<file path="config.mk">
export PLATFORM = ihp-sg13g2
export DESIGN_NAME = serial_arbiter_flat
export DESIGN_NICKNAME = d
export VERILOG_FILES = /design/src/rtl/serial_arbiter_pkg.sv /design/src/rtl/serial_arbiter_if.sv /design/src/rtl/serial_arbiter_picker.sv /design/src/rtl/serial_arbiter.sv /design/src/flat_wrapper.sv
export SDC_FILE = /design/constraint.sdc
export NUM_CORES = 1
export LEC_CHECK = 0
export BUFFER_PORTS_ARGS = -buffer_cell sg13g2_buf_2
export CAP_MARGIN = 25
export CORE_AREA = 22 22 103 106
export CTS_BUF_LIST = sg13g2_buf_2
export DETAILED_ROUTE_END_ITERATION = 12
export DIE_AREA = 0 0 125 128
export PLACE_DENSITY = 0.84
export SLEW_MARGIN = 10
export SYNTH_ARGS = -nofsm -noshare
export SYNTH_HDL_FRONTEND = slang
export SYNTH_SLANG_ARGS = --single-unit
</file>
<file path="constraint.sdc">
create_clock -name in_clk -period 1.4 [get_ports in_clk]
set_input_delay 0.35 -clock in_clk [delete_from_list [all_inputs] [get_ports in_clk]]
set_output_delay 0.35 -clock in_clk [all_outputs]
set_load 0.02 [all_outputs]
</file>
<file path="src/rtl/serial_arbiter_pkg.sv">
// ---------------------------------------------------------------------------
// serial_arb_pkg
// Shared definitions for the serial arbiter slice:
//   - default widths used by the interface and the top level
//   - t_arb_state : arbiter FSM states
//   - rr_pick()   : cyclic first-requester-at-or-after-pointer select, one-hot
// ---------------------------------------------------------------------------
package serial_arb_pkg;

    localparam int DEF_NUM_REQ   = 2;
    localparam int DEF_BITS      = 8;
    localparam int DEF_WORDS_MAX = 16;

    // rr_pick works on a fixed-width scratch vector so one function serves
    // every NUM_REQ; NUM_REQ must stay below RR_MAX_REQ.
    localparam int RR_MAX_REQ  = 32;
    localparam int RR_IDX_BITS = 5;

    typedef enum logic [1:0] {
        IDLE,
        XFER,
        DRAIN,
        DONE
    } t_arb_state;

    // Walks the requesters starting at ptr and wrapping at n; the first one
    // found requesting wins. Bits at or above n are never set.
    function automatic logic [RR_MAX_REQ-1:0] rr_pick(
        input logic [RR_MAX_REQ-1:0]  req,
        input logic [RR_IDX_BITS-1:0] ptr,
        input logic [RR_IDX_BITS:0]   n
    );
        logic [RR_MAX_REQ-1:0]  onehot;
        logic                   found;
        logic [RR_IDX_BITS:0]   idx;
        onehot = '0;
        found  = 1'b0;
        idx    = '0;
        for (int k = 0; k < RR_MAX_REQ; k++) begin
            idx = {1'b0, ptr} + (RR_IDX_BITS + 1)'(k);
            if (idx >= n) begin
                idx = idx - n;
            end
            if (((RR_IDX_BITS + 1)'(k) < n) && !found && req[idx[RR_IDX_BITS-1:0]]) begin
                onehot[idx[RR_IDX_BITS-1:0]] = 1'b1;
                found = 1'b1;
            end
        end
        return onehot;
    endfunction

endpackage

</file>
<file path="src/rtl/serial_arbiter_if.sv">
// ---------------------------------------------------------------------------
// serial_arbiter_if
// Bundles the requester side and the serial-controller side of the arbiter.
//   in_req / in_len / in_data       : per-requester request, word count, tx word
//   out_grant / out_next / out_done : per-requester grant, word-consumed, finished
//   out_rxdata / out_rxvalid        : received word to the granted requester
//   out_ser_enable / out_ser_parallel, in_ser_next / in_ser_ready /
//   in_ser_parallel                 : serial controller handshake and data
// master = the arbiter, slave = requesters plus serial controller.
// ---------------------------------------------------------------------------
interface serial_arbiter_if
    import serial_arb_pkg::*;
#(
    parameter int NUM_REQ  = DEF_NUM_REQ,
    parameter int BITS     = DEF_BITS,
    parameter int LEN_BITS = $clog2(DEF_WORDS_MAX + 1)
);

    logic [NUM_REQ-1:0]          in_req;
    logic [NUM_REQ*LEN_BITS-1:0] in_len;
    logic [NUM_REQ*BITS-1:0]     in_data;
    logic [NUM_REQ-1:0]          out_grant;
    logic [NUM_REQ-1:0]          out_next;
    logic [NUM_REQ-1:0]          out_done;
    logic [BITS-1:0]             out_rxdata;
    logic                        out_rxvalid;
    logic                        out_ser_enable;
    logic [BITS-1:0]             out_ser_parallel;
    logic                        in_ser_next;
    logic                        in_ser_ready;
    logic [BITS-1:0]             in_ser_parallel;

    modport master (
        input  in_req, in_len, in_data, in_ser_next, in_ser_ready, in_ser_parallel,
        output out_grant, out_next, out_done, out_rxdata, out_rxvalid,
               out_ser_enable, out_ser_parallel
    );

    modport slave (
        output in_req, in_len, in_data, in_ser_next, in_ser_ready, in_ser_parallel,
        input  out_grant, out_next, out_done, out_rxdata, out_rxvalid,
               out_ser_enable, out_ser_parallel
    );

endinterface

</file>
<file path="src/rtl/serial_arbiter_picker.sv">
// ---------------------------------------------------------------------------
// rr_picker
// Combinational round-robin select.
//   req   in  NUM_REQ   request vector
//   ptr   in  PTR_BITS  index that has priority this round
//   grant out NUM_REQ   one-hot winner, all zero when nobody requests
// ---------------------------------------------------------------------------
module rr_picker
    import serial_arb_pkg::*;
#(
    parameter int NUM_REQ  = DEF_NUM_REQ,
    parameter int PTR_BITS = 1
) (
    input  logic [NUM_REQ-1:0]  req,
    input  logic [PTR_BITS-1:0] ptr,
    output logic [NUM_REQ-1:0]  grant
);

    localparam logic [RR_IDX_BITS:0] REQ_COUNT = (RR_IDX_BITS + 1)'(NUM_REQ);

    logic [RR_MAX_REQ-1:0] pick_full;
    logic                  unused_pick_hi;

    assign pick_full = rr_pick(RR_MAX_REQ'(req), RR_IDX_BITS'(ptr), REQ_COUNT);
    assign grant     = pick_full[NUM_REQ-1:0];

    // rr_pick never sets bits at or above NUM_REQ
    assign unused_pick_hi = ^pick_full[RR_MAX_REQ-1:NUM_REQ];

endmodule

</file>
<file path="src/rtl/serial_arbiter.sv">
// ---------------------------------------------------------------------------
// serial_arbiter
// Shares one serial controller between NUM_REQ requesters doing multi-word
// transfers. Round-robin grant, serial enable held for exactly the requested
// word count, tx data steered from the granted requester, rx words returned.
//   in_clk  in  system clock
//   in_rst  in  asynchronous active-high reset
//   bus     serial_arbiter_if.master (requester and serial-controller signals)
// ---------------------------------------------------------------------------
module serial_arbiter
    import serial_arb_pkg::*;
#(
    parameter int NUM_REQ   = DEF_NUM_REQ,
    parameter int BITS      = DEF_BITS,
    parameter int WORDS_MAX = DEF_WORDS_MAX,
    parameter int LEN_BITS  = $clog2(WORDS_MAX + 1)
) (
    input  logic             in_clk,
    input  logic             in_rst,
    serial_arbiter_if.master bus
);

    localparam int                  PTR_BITS = (NUM_REQ > 1) ? $clog2(NUM_REQ) : 1;
    localparam logic [LEN_BITS-1:0] LEN_MAX  = LEN_BITS'(WORDS_MAX);

    t_arb_state          state_q, state_d;
    logic [NUM_REQ-1:0]  grant_q, grant_d;
    logic [NUM_REQ-1:0]  next_q, next_d;
    logic [NUM_REQ-1:0]  done_q, done_d;
    logic [LEN_BITS-1:0] len_q, len_d;
    logic [LEN_BITS-1:0] count_q, count_d;
    logic [PTR_BITS-1:0] ptr_q, ptr_d;
    logic [BITS-1:0]     rxdata_q, rxdata_d;
    logic                rxvalid_q, rxvalid_d;
    logic                enable_q, enable_d;

    logic [NUM_REQ-1:0]  pick;
    logic [LEN_BITS-1:0] pick_len_raw;
    logic [LEN_BITS-1:0] pick_len;
    logic [PTR_BITS-1:0] pick_next_ptr;
    logic [LEN_BITS-1:0] count_inc;
    logic [BITS-1:0]     ser_parallel;

    rr_picker #(
        .NUM_REQ  (NUM_REQ),
        .PTR_BITS (PTR_BITS)
    ) u_picker (
        .req   (bus.in_req),
        .ptr   (ptr_q),
        .grant (pick)
    );

    // Length and follow-on pointer of the requester the picker would choose.
    // Oversized lengths clamp to WORDS_MAX so the counter can never wrap.
    always_comb begin
        pick_len_raw  = '0;
        pick_next_ptr = '0;
        for (int i = 0; i < NUM_REQ; i++) begin
            if (pick[i]) begin
                pick_len_raw  = bus.in_len[i*LEN_BITS +: LEN_BITS];
                pick_next_ptr = (i == NUM_REQ - 1) ? '0 : PTR_BITS'(i + 1);
            end
        end
        pick_len = (pick_len_raw > LEN_MAX) ? LEN_MAX : pick_len_raw;
    end

    assign count_inc = count_q + LEN_BITS'(1);

    // Next-state and next-output logic. Pulses default to zero so they only
    // last one cycle; everything else holds unless a state acts on it.
    always_comb begin
        state_d   = state_q;
        grant_d   = grant_q;
        len_d     = len_q;
        count_d   = count_q;
        ptr_d     = ptr_q;
        rxdata_d  = rxdata_q;
        enable_d  = enable_q;
        next_d    = '0;
        done_d    = '0;
        rxvalid_d = 1'b0;

        unique case (state_q)
            IDLE: begin
                if ((|bus.in_req) && bus.in_ser_ready) begin
                    grant_d = pick;
                    len_d   = pick_len;
                    count_d = '0;
                    ptr_d   = pick_next_ptr;
                    if (pick_len == '0) begin
                        state_d = DONE;
                    end else begin
                        state_d  = XFER;
                        enable_d = 1'b1;
                    end
                end
            end
            XFER: begin
                if (bus.in_ser_next) begin
                    count_d   = count_inc;
                    next_d    = grant_q;
                    rxvalid_d = 1'b1;
                    rxdata_d  = bus.in_ser_parallel;
                    if (count_inc == len_q) begin
                        enable_d = 1'b0;
                        state_d  = DRAIN;
                    end
                end
            end
            DRAIN: begin
                if (bus.in_ser_ready) begin
                    state_d = DONE;
                end
            end
            DONE: begin
                done_d  = grant_q;
                grant_d = '0;
                state_d = IDLE;
            end
            default: begin
                state_d = IDLE;
            end
        endcase
    end

    // State register; reset drops the enable and all pulses at once.
    always_ff @(posedge in_clk or posedge in_rst) begin
        if (in_rst) begin
            state_q   <= IDLE;
            grant_q   <= '0;
            next_q    <= '0;
            done_q    <= '0;
            len_q     <= '0;
            count_q   <= '0;
            ptr_q     <= '0;
            rxdata_q  <= '0;
            rxvalid_q <= 1'b0;
            enable_q  <= 1'b0;
        end else begin
            state_q   <= state_d;
            grant_q   <= grant_d;
            next_q    <= next_d;
            done_q    <= done_d;
            len_q     <= len_d;
            count_q   <= count_d;
            ptr_q     <= ptr_d;
            rxdata_q  <= rxdata_d;
            rxvalid_q <= rxvalid_d;
            enable_q  <= enable_d;
        end
    end

    // Tx word mux driven by the registered grant; zero when nobody is granted.
    always_comb begin
        ser_parallel = '0;
        for (int i = 0; i < NUM_REQ; i++) begin
            if (grant_q[i]) begin
                ser_parallel = bus.in_data[i*BITS +: BITS];
            end
        end
    end

    assign bus.out_grant        = grant_q;
    assign bus.out_next         = next_q;
    assign bus.out_done         = done_q;
    assign bus.out_rxdata       = rxdata_q;
    assign bus.out_rxvalid      = rxvalid_q;
    assign bus.out_ser_enable   = enable_q;
    assign bus.out_ser_parallel = ser_parallel;

endmodule

</file>
<file path="src/flat_wrapper.sv">
// flat-port wrapper written by rule: the top's interface ports become plain ports
module serial_arbiter_flat import serial_arb_pkg::*;
#(
    parameter int NUM_REQ   = DEF_NUM_REQ,
    parameter int BITS      = DEF_BITS,
    parameter int WORDS_MAX = DEF_WORDS_MAX,
    parameter int LEN_BITS  = $clog2(WORDS_MAX + 1)
)
  (in_clk, in_rst, bus_in_req, bus_in_len, bus_in_data, bus_in_ser_next, bus_in_ser_ready, bus_in_ser_parallel, bus_out_grant, bus_out_next, bus_out_done, bus_out_rxdata, bus_out_rxvalid, bus_out_ser_enable, bus_out_ser_parallel);
  serial_arbiter_if #(.NUM_REQ(NUM_REQ), .BITS(BITS), .LEN_BITS(LEN_BITS)) bus_i ();
  input  logic in_clk;
  input  logic in_rst;
  input wire logic [$bits(bus_i.in_req)-1:0] bus_in_req;
  input wire logic [$bits(bus_i.in_len)-1:0] bus_in_len;
  input wire logic [$bits(bus_i.in_data)-1:0] bus_in_data;
  input wire logic [$bits(bus_i.in_ser_next)-1:0] bus_in_ser_next;
  input wire logic [$bits(bus_i.in_ser_ready)-1:0] bus_in_ser_ready;
  input wire logic [$bits(bus_i.in_ser_parallel)-1:0] bus_in_ser_parallel;
  output wire logic [$bits(bus_i.out_grant)-1:0] bus_out_grant;
  output wire logic [$bits(bus_i.out_next)-1:0] bus_out_next;
  output wire logic [$bits(bus_i.out_done)-1:0] bus_out_done;
  output wire logic [$bits(bus_i.out_rxdata)-1:0] bus_out_rxdata;
  output wire logic [$bits(bus_i.out_rxvalid)-1:0] bus_out_rxvalid;
  output wire logic [$bits(bus_i.out_ser_enable)-1:0] bus_out_ser_enable;
  output wire logic [$bits(bus_i.out_ser_parallel)-1:0] bus_out_ser_parallel;
  assign bus_i.in_req = bus_in_req;
  assign bus_i.in_len = bus_in_len;
  assign bus_i.in_data = bus_in_data;
  assign bus_i.in_ser_next = bus_in_ser_next;
  assign bus_i.in_ser_ready = bus_in_ser_ready;
  assign bus_i.in_ser_parallel = bus_in_ser_parallel;
  assign bus_out_grant = bus_i.out_grant;
  assign bus_out_next = bus_i.out_next;
  assign bus_out_done = bus_i.out_done;
  assign bus_out_rxdata = bus_i.out_rxdata;
  assign bus_out_rxvalid = bus_i.out_rxvalid;
  assign bus_out_ser_enable = bus_i.out_ser_enable;
  assign bus_out_ser_parallel = bus_i.out_ser_parallel;
  serial_arbiter #(.NUM_REQ(NUM_REQ), .BITS(BITS), .WORDS_MAX(WORDS_MAX), .LEN_BITS(LEN_BITS)) u_core (.in_clk(in_clk), .in_rst(in_rst), .bus(bus_i));
endmodule
</file>
==> summary.txt, run 1 <==
Final Slew Violations -> 0
wire per inst -> 23.5 um
starting density of the core -> 42.7%
top cells by area, synth -> dfrbpq_1 (50%), o21ai_1 (6.0%), mux2_1 (5.7%)
RSZ-0062 raised after global routing -> no
main flop type after synthesis -> dfrbpq_1
CTS resizes -> 0
total power -> 3030 uW
Slowest cell on crit path -> dfrbpq_1
GRT overflow -> 0
HP Class -> in -> reg
largest net degree at the start of global routing -> 9
DRC Markers -> 0
Worst setup SP type -> flop
leading area contributor after synthesis -> dfrbpq_1
Final Non-Filler Cells -> 247
fmax -> 782 MHz
WL final -> 5810 um
CP Capture Type -> output port
PortBufs -> 63
hold buffer count at CTS -> 0
crit path cell chain -> buf_1, nand2_1, o21ai_1, buf_2
critical path depth -> 4
Hold Fails Final Rpt -> 0
P_leak -> 0.218 uW
Yosys top cell area share -> 49.6%
pins over their fanout limit -> 0
final period utilization -> 91.3%
Num CTS Buffers -> 9
Hold Path Stages -> 2
Total Neg Setup Slack -> 0 ns
min Tclk post-route -> 1.28 ns
Worst-Skew Late Latency -> 0.24 ns
GRT Resource Usage Total -> 5.08%
Clock Tree Buf Depth -> 2
CTS tree -> built
routed vias/inst -> 5.72
Final #Nets -> 286
CP max stage delay -> 0.25 ns
Synthesized Nets -> 212
warnings from Yosys -> 1
antenna-violating nets left -> 0
critical path class -> reg -> out
antenna diode count -> 0
Slew @ Worst Pin -> 0.212 ns
Clock transition at path regs -> 0.05 ns
std cell rows -> 22
CP bufs+invs -> 2
placed cell areas -> 3390 um2
ratio of cells with drive above 1 in the final layout -> 31.2%
final setup violating endpoints -> 0
first-pass GRT wire length -> 8780 um
Finished Cell Area -> 3490 um2
post-synthesis instance area -> 2870 um2
Sink Count -> 29
Yosys reg bits -> 29
hold slack -> 0.311 ns
Rel. slew slack -> 91.5%
postcts setup bufs -> 0
DP Wirelength -> 4790 um
die area -> 16000 um2
vias in the first global route -> 1413
Distinct cells, synth -> 30
I/O pin cnt -> 64
CP delay by family, top -> buffers and inverters
Layout Skew -> 0.00719 ns
num tapcells -> 0
R2R cell count -> 5
Die H -> 128 um
Final Wtd Congestion -> 0.571
status -> finished, final reports clean
post-synthesis sequential area ratio -> 49.6%
Die W -> 125 um
total of max-cap violations -> 0
H-tree depth -> 3
CTS root buf -> buf_2
P per Cell Area -> 869 nW/um2
Pre-antenna DRT Iters -> 4
initial antenna violation count -> 0
Data arrival, critical path -> 0.93 ns
Critical Path Fanout Max -> 8
via count -> 1413
Critical Path RT -> 1.05 ns
Synth Instances -> 172
Area Overhead vs Synth -> 21.6%
DR iter-0 viols -> 62
Core ar. -> 6710 um2
placed cell count -> 235
mean post-synth cell area -> 16.7 um2
IR drop worst, VDD -> 7060 uV
[cell families after synthesis]
family	after synthesis	share of synthesized area [%]
and+or+nand+nor	67	21.2
AOI/OAI and AO/OA	40	14.5
DFF	29	49.6
buffers and inverters	23	7.03
muxes	9	5.70
xor gates and xnor gates	4	2.03
[through the flow]
| step | utilization (%) | setup WS (ns) |
|---|---|---|
| 6_report | 52.0 | 0.122 |
| 5_1_grt | 52.0 | 0.0161 |
| 4_1_cts | 52.0 | 0.0992 |
| 3_5_place_dp | 50.5 | 0.207 |
| 3_3_place_gp | 50.5 | 0.247 |
| 2_1_floorplan | - | 0.330 |
[flip-flops by register name (all words and copies together) (netlist names)]
signal,cells
u_core.bus.out_next,2
u_core.state_q,2
u_core.bus.out_rxvalid,1
u_core.count_q,5
u_core.bus.out_done,2
u_core.len_q,5
u_core.bus.out_ser_enable,1
u_core.ptr_q,1
u_core.bus.out_grant,2
u_core.bus.out_rxdata,8
[final timing paths]
| check | from | endpoint | slack [ns] |
|---|---|---|---|
| min in group asynchronous | in_rst | u_core.count_q[4] | 0.40 |
| max in group asynchronous | in_rst | u_core.bus.out_rxdata[4] | 0.71 |
| setup / recovery | u_core.bus.out_grant[1] | bus_out_ser_parallel[4] | 0.12 |
| setup reg to reg | u_core.count_q[1] | u_core.state_q[1] | 0.27 |
| hold reg to reg | u_core.bus.out_rxdata[7] | u_core.bus.out_rxdata[7] | 0.32 |
| hold / removal | bus_in_ser_parallel[7] | u_core.bus.out_rxdata[7] | 0.31 |
[cell usage after synthesis (3+ instances only)]
library cell,count
dfrbpq_1,29
nand2_1,20
o21ai_1,19
inv_1,11
a22oi_1,9
mux2_1,9
nand3_1,8
a21o_1,7
nor3_1,7
and2_1,5
and3_1,5
buf_1,5
nor2_1,5
nor2b_1,4
a21oi_1,3
nand2b_1,3
xnor2_1,3
[placed cells by master (no fill, tap or decap), drive strengths merged]
| cell type | count |
|---|---|
| or4 | 2 |
| and3 | 5 |
| a221oi | 2 |
| dfrbpq | 29 |
| o21ai | 19 |
| nand2b | 3 |
| nor4 | 2 |
| buf | 83 |
| nand3 | 8 |
| nand2 | 21 |
| mux2 | 9 |
| or2 | 2 |
| nor2 | 6 |
| and2 | 5 |
| a21o | 7 |
| xor2 | 1 |
| nor2b | 4 |
| xnor2 | 3 |
| nor3 | 8 |
| nand4 | 1 |
| a22oi | 9 |
| inv | 15 |
| a21oi | 3 |
[routing by layer]
metal   wire length, um  track usage, %
Metal5                0               0
Metal4              114               0
Metal3             2620            7.85
Metal2             3070            13.2
[cell type report]
| cell class | count | area, um2 |
|---|---|---|
| flip-flops and latches | 29 | 1420 |
| inverters | 12 | 70.8 |
| repair buffers | 74 | 653 |
| fillers | 394 | 3220 |
| clock inverters | 3 | 16.3 |
| multi-input cells | 120 | 1240 |
| clock buffers | 9 | 81.6 |
[power breakdown]
part / switching, uW / internal, uW / total, uW
Sequential: 136 / 1540 / 1670
Clock: 187 / 132 / 319
Combinational: 575 / 462 / 1040
Total: 898 / 2130 / 3030
Note: power is estimated with default switching activity, not from simulation.
==> run 2: changes to the inputs <==
- CORE_AREA: 22 22 103 106 -> 22 22 98 101
- DIE_AREA: 0 0 125 128 -> 0 0 120 123
- PLACE_DENSITY: 0.84 -> 0.93
==> summary.txt, run 2 (synthesis gave the netlist of run 1 again) <==
CP Capture Type -> output port
Worst-Skew Late Latency -> 0.22 ns (-0.02 ns)
P per Cell Area -> 869 nW/um2 (about the same)
vias in the first global route -> 1373 (-2.8%)
Pre-antenna DRT Iters -> 4 (unchanged)
Final #Nets -> 286 (unchanged)
starting density of the core -> 50.0% (+7.3 points)
H-tree depth -> 3 (unchanged)
DRC Markers -> 0 (unchanged)
Finished Cell Area -> 3490 um2 (unchanged)
I/O pin cnt -> 64 (unchanged)
commonest non-fill, non-tap cells in the layout -> buf_2 (73), dfrbpq_1 (29), nand2_1 (20)
routed vias/inst -> 5.77 (+0.92%)
Core ar. -> 5730 um2 (-15%)
Rel. slew slack -> 91.1% (-0.41 points)
WL final -> 5880 um (+1.3%)
largest net degree at the start of global routing -> 9 (unchanged)
GRT overflow -> 0 (unchanged)
final period utilization -> 91.6% (+0.29 points)
Num CTS Buffers -> 9 (unchanged)
clock share of power -> 10.5% (about the same)
max reg flops -> 8 (unchanged)
wire per inst -> 23.8 um (+1.3%)
PortBufs -> 63 (unchanged)
first-pass GRT wire length -> 8930 um (+1.7%)
fmax -> 780 MHz (-0.32%)
most common cell after layout, fill and taps aside -> buf_2
Area Overhead vs Synth -> 21.6% (unchanged)
final setup violating endpoints -> 0 (unchanged)
Critical Path Fanout Max -> 7 (-1)
switching power -> 898 uW (about the same)
postcts setup bufs -> 0 (unchanged)
via count -> 1426 (+0.92%)
Final Slew Violations -> 0 (unchanged)
ratio of cells with drive above 1 in the final layout -> 31.2% (unchanged)
Data arrival, critical path -> 0.93 ns (about the same)
Clock Tree Buf Depth -> 2 (unchanged)
RSZ-0062 raised after global routing -> no
Critical Path RT -> 1.05 ns (about the same)
IR drop worst, VDD -> 4340 uV (-38%)
Final Wtd Congestion -> 0.551 (-3.5%)
num tapcells -> 0 (unchanged)
Die H -> 123 um (-3.9%)
Layout Skew -> 0.00880 ns (+0.00161 ns)
CTS root buf -> buf_2
die area -> 14800 um2 (-7.8%)
GRT Resource Usage Total -> 5.51% (+0.43 points)
Combinational Power Share -> 34.1% (about the same)
Total Neg Setup Slack -> 0 ns (unchanged)
critical path class -> reg -> out
status -> finished, final reports clean
initial antenna violation count -> 0 (unchanged)
Pint -> 2130 uW (about the same)
CTS tree -> built
min Tclk post-route -> 1.28 ns (+0.00408 ns)
DP Wirelength -> 4750 um (-0.77%)
Slew @ Worst Pin -> 0.223 ns (+0.0103 ns)
hold buffer count at CTS -> 0 (unchanged)
Clock transition at path regs -> 0.05 ns (about the same)
pins over their fanout limit -> 0 (unchanged)
Worst setup SP type -> flop
sw frac -> 29.6% (about the same)
Hold Fails Final Rpt -> 0 (unchanged)
antenna diode count -> 0 (unchanged)
DR iter-0 viols -> 98 (+58%)
std cell rows -> 20 (-9.1%)
Die W -> 120 um (-4.0%)
Sink Count -> 29 (unchanged)
antenna-violating nets left -> 0 (unchanged)
HP Class -> reg -> reg
placed cell areas -> 3390 um2 (unchanged)
total of max-cap violations -> 0 (unchanged)
filler instances -> 314 (-20%)
CTS resizes -> 0 (unchanged)
sequential share of power -> 55.4% (+0.2 points)
P_leak -> 0.159 uW (-27%)
hold slack -> 0.317 ns (+0.00638 ns)
[run 2: cell counts in the layout (fill, tap and decap cells not counted)]
No cell type changed its count.
[run 2: through the flow]
stage | util [%] | power (uW) | setup WS [ns] | cells
floorplan | - | 2420 | 0.330 | 172
global placement | 59.1 | 2700 | 0.247 | 235
detailed placement | 59.1 | 2740 | 0.179 | 235
CTS | 60.8 | 3060 | 0.101 | 247
global route | 60.8 | 3200 | 0.00990 | 247
finish | 60.8 | 3030 | 0.117 | 247
[run 2: final cells by class]
type / instances / area (um2) / share of cell area, %
inverters: 12 / 70.8 / 2.03
clock inverters: 3 / 16.3 / 0.468
clock buffers: 9 / 81.6 / 2.34
flip-flops and latches: 29 / 1420 / 40.7
multi-input cells: 120 / 1240 / 35.7
repair buffers: 74 / 653 / 18.7
[run 2: critical path, stage by stage, from the launching register on]
cell,delay [ns]
dfrbpq_1,0.26
nor2b_1,0.21
a22oi_1,0.10
inv_1,0.04
buf_2,0.10
[run 2: final timing paths]
check	start	end	slack, ns	cells past startpoint
max in group asynchronous	in_rst	u_core.len_q[1]	0.75	3
max	u_core.bus.out_grant[0]	bus_out_ser_parallel[1]	0.12	4
min reg2reg	u_core.bus.out_ser_enable	u_core.bus.out_ser_enable	0.32	2
min in group asynchronous	in_rst	u_core.bus.out_rxdata[2]	0.56	3
min	u_core.bus.out_ser_enable	u_core.bus.out_ser_enable	0.32	2
max reg2reg	u_core.count_q[1]	u_core.state_q[1]	0.28	5
[run 2: power by group through the flow]
stage / Clock, uW / Combinational, uW / Sequential [uW]
6_report: 319 / 1030 / 1680
5_1_grt: 363 / 1120 / 1710
4_1_cts: 329 / 1040 / 1680
3_5_place_dp: 0 / 1040 / 1700
3_3_place_gp: 0 / 1010 / 1690
2_1_floorplan: 0 / 674 / 1740
[run 2: layer usage]
layer   track usage [%]  routed length, um
Metal2             13.4               3100
Metal4                0                119
Metal3             9.09               2670
Metal5                0                  0
==> run 3: changes to the inputs <==
- CORE_AREA: 22 22 98 101 -> 22 22 99 102
- DIE_AREA: 0 0 120 123 -> 0 0 121 124
- PLACE_DENSITY: 0.93 -> 0.91
==> summary.txt, run 3 (synthesis gave the netlist of run 1 again) <==
die area -> 15000 um2 (+1.7%)
final setup violating endpoints -> 0 (unchanged)
Final Slew Violations -> 0 (unchanged)
first-pass GRT wire length -> 8850 um (-0.90%)
Worst setup SP type -> flop
final setup margin -> 0.155 ns (+0.0374 ns)
via count -> 1371 (-3.9%)
most common cell after layout, fill and taps aside -> buf_2
Routed Metal3 length -> 2540 um (-4.7%)
fmax -> 803 MHz (+3.0%)
Slew @ Worst Pin -> 0.234 ns (+0.0116 ns)
Critical Path RT -> 1.05 ns (about the same)
DR WL Metal4 -> 28 um (-76%)
CTS tree -> built
hold buffer count at CTS -> 0 (unchanged)
initial antenna violation count -> 0 (unchanged)
CTS root buf -> buf_2
Core ar. -> 5810 um2 (+1.3%)
Final #Nets -> 288 (+0.70%)
CP Capture Type -> output port
DP Wirelength -> 4740 um (-0.27%)
starting density of the core -> 49.4% (-0.62 points)
antenna-violating nets left -> 0 (unchanged)
Sink Count -> 29 (unchanged)
DRC Markers -> 0 (unchanged)
filler instances -> 314 (unchanged)
ratio of cells with drive above 1 in the final layout -> 31.3% (+0.15 points)
Layout Skew -> 0.00517 ns (-0.00363 ns)
antenna diode count -> 0 (unchanged)
vias in the first global route -> 1387 (+1.0%)
Slowest cell on crit path -> dfrbpq_1
Clock Tree Buf Depth -> 2 (unchanged)
wl on Metal2 -> 3170 um (+2.3%)
GRT Resource Usage Total -> 5.45% (-0.059 points)
Die W -> 121 um (+0.83%)
total of max-cap violations -> 0 (unchanged)
Rel. slew slack -> 90.7% (-0.46 points)
Worst-Skew Late Latency -> 0.23 ns (about the same)
critical path class -> reg -> out
Data arrival, critical path -> 0.90 ns (-0.03 ns)
Final Wtd Congestion -> 0.552 (+0.24%)
IR drop worst, VDD -> 4210 uV (-3.0%)
min Tclk post-route -> 1.25 ns (-0.0374 ns)
DR iter-0 viols -> 88 (-10%)
GRT overflow -> 0 (unchanged)
Die H -> 124 um (+0.81%)
Hold Fails Final Rpt -> 0 (unchanged)
hold slack -> 0.305 ns (-0.0123 ns)
std cell rows -> 20 (unchanged)
crit path cell chain -> nor2b_1, a22oi_1, inv_1, buf_2
max reg flops -> 8 (unchanged)
Pre-antenna DRT Iters -> 4 (unchanged)
Critical Path Fanout Max -> 6 (-1)
commonest non-fill, non-tap cells in the layout -> buf_2 (74), dfrbpq_1 (29), nand2_1 (20)
Total Neg Setup Slack -> 0 ns (unchanged)
status -> finished, final reports clean
Num CTS Buffers -> 9 (unchanged)
P per Cell Area -> 866 nW/um2 (-0.37%)
pins over their fanout limit -> 0 (unchanged)
RSZ-0062 raised after global routing -> no
num tapcells -> 0 (unchanged)
wire per inst -> 23.0 um (-3.2%)
I/O pin cnt -> 64 (unchanged)
PortBufs -> 63 (unchanged)
WL final -> 5740 um (-2.5%)
Clock transition at path regs -> 0.05 ns (about the same)
Post-Place Setup Slack -> 0.223 ns (+0.0433 ns)
final period utilization -> 88.9% (-2.7 points)
HP Class -> reg -> reg
largest net degree at the start of global routing -> 9 (unchanged)
CP max stage delay -> 0.23 ns (-0.03 ns)
Area Overhead vs Synth -> 22.2%
H-tree depth -> 3 (unchanged)
routed vias/inst -> 5.51 (-4.6%)
P_leak -> 0.162 uW (+1.9%)
## run 3: repair_timing
action | CTS | global route
setup buffers | 0 | 0
endpoints found under the setup margin | 0 | 1
resized for setup | 0 | 1
## run 3: final cells by class
cell class,instances,area (um2),area share [%]
clock buffers,9,81.6,2.33
inverters,12,70.8,2.02
clock inverters,3,16.3,0.466
flip-flops and latches,29,1420,40.5
multi-input cells,120,1240,35.5
repair buffers,76,670,19.1
## run 3: critical path, delay by kind of cell (launching register included)
family,cells,cell delay [ns]
AO/OA/AOI/OAI,1,0.09
buffers and inverters,2,0.14
flip-flops,1,0.23
AND/OR/NAND/NOR,1,0.20
## run 3: final timing paths
kind | to | slack, ns | from | depth (start not counted)
setup / recovery | bus_out_ser_parallel[1] | 0.15 | u_core.bus.out_grant[0] | 4
hold / removal | u_core.bus.out_ser_enable | 0.31 | u_core.bus.out_ser_enable | 2
setup reg to reg | u_core.state_q[1] | 0.28 | u_core.count_q[1] | 5
hold reg to reg | u_core.bus.out_ser_enable | 0.31 | u_core.bus.out_ser_enable | 2
max in group asynchronous | u_core.count_q[1] | 0.76 | in_rst | 3
min in group asynchronous | u_core.bus.out_rxdata[7] | 0.54 | in_rst | 3
## run 3: through the flow
stage	util, %	power, uW	cells	area (um2)
floorplan	-	2420	172	2870
detailed placement	58.6	2740	237	3400
CTS	60.3	3060	249	3500
global route	60.3	3200	249	3500
global placement	58.6	2700	237	3400
finish	60.3	3030	249	3500
## run 3: routing by layer
metal / vias to the layer above / share of wire [%] / track usage [%]
Metal1: 769 / - / -
Metal2: 588 / 55 / 13.7
Metal3: 14 / 44 / 8.68
Metal4: 0 / 0.49 / 0
Metal5: - / 0 / 0
## run 3: power breakdown
part	internal, uW	total, uW	switching, uW
logic	466	1040	576
registers	1540	1680	140
clock network	132	313	182
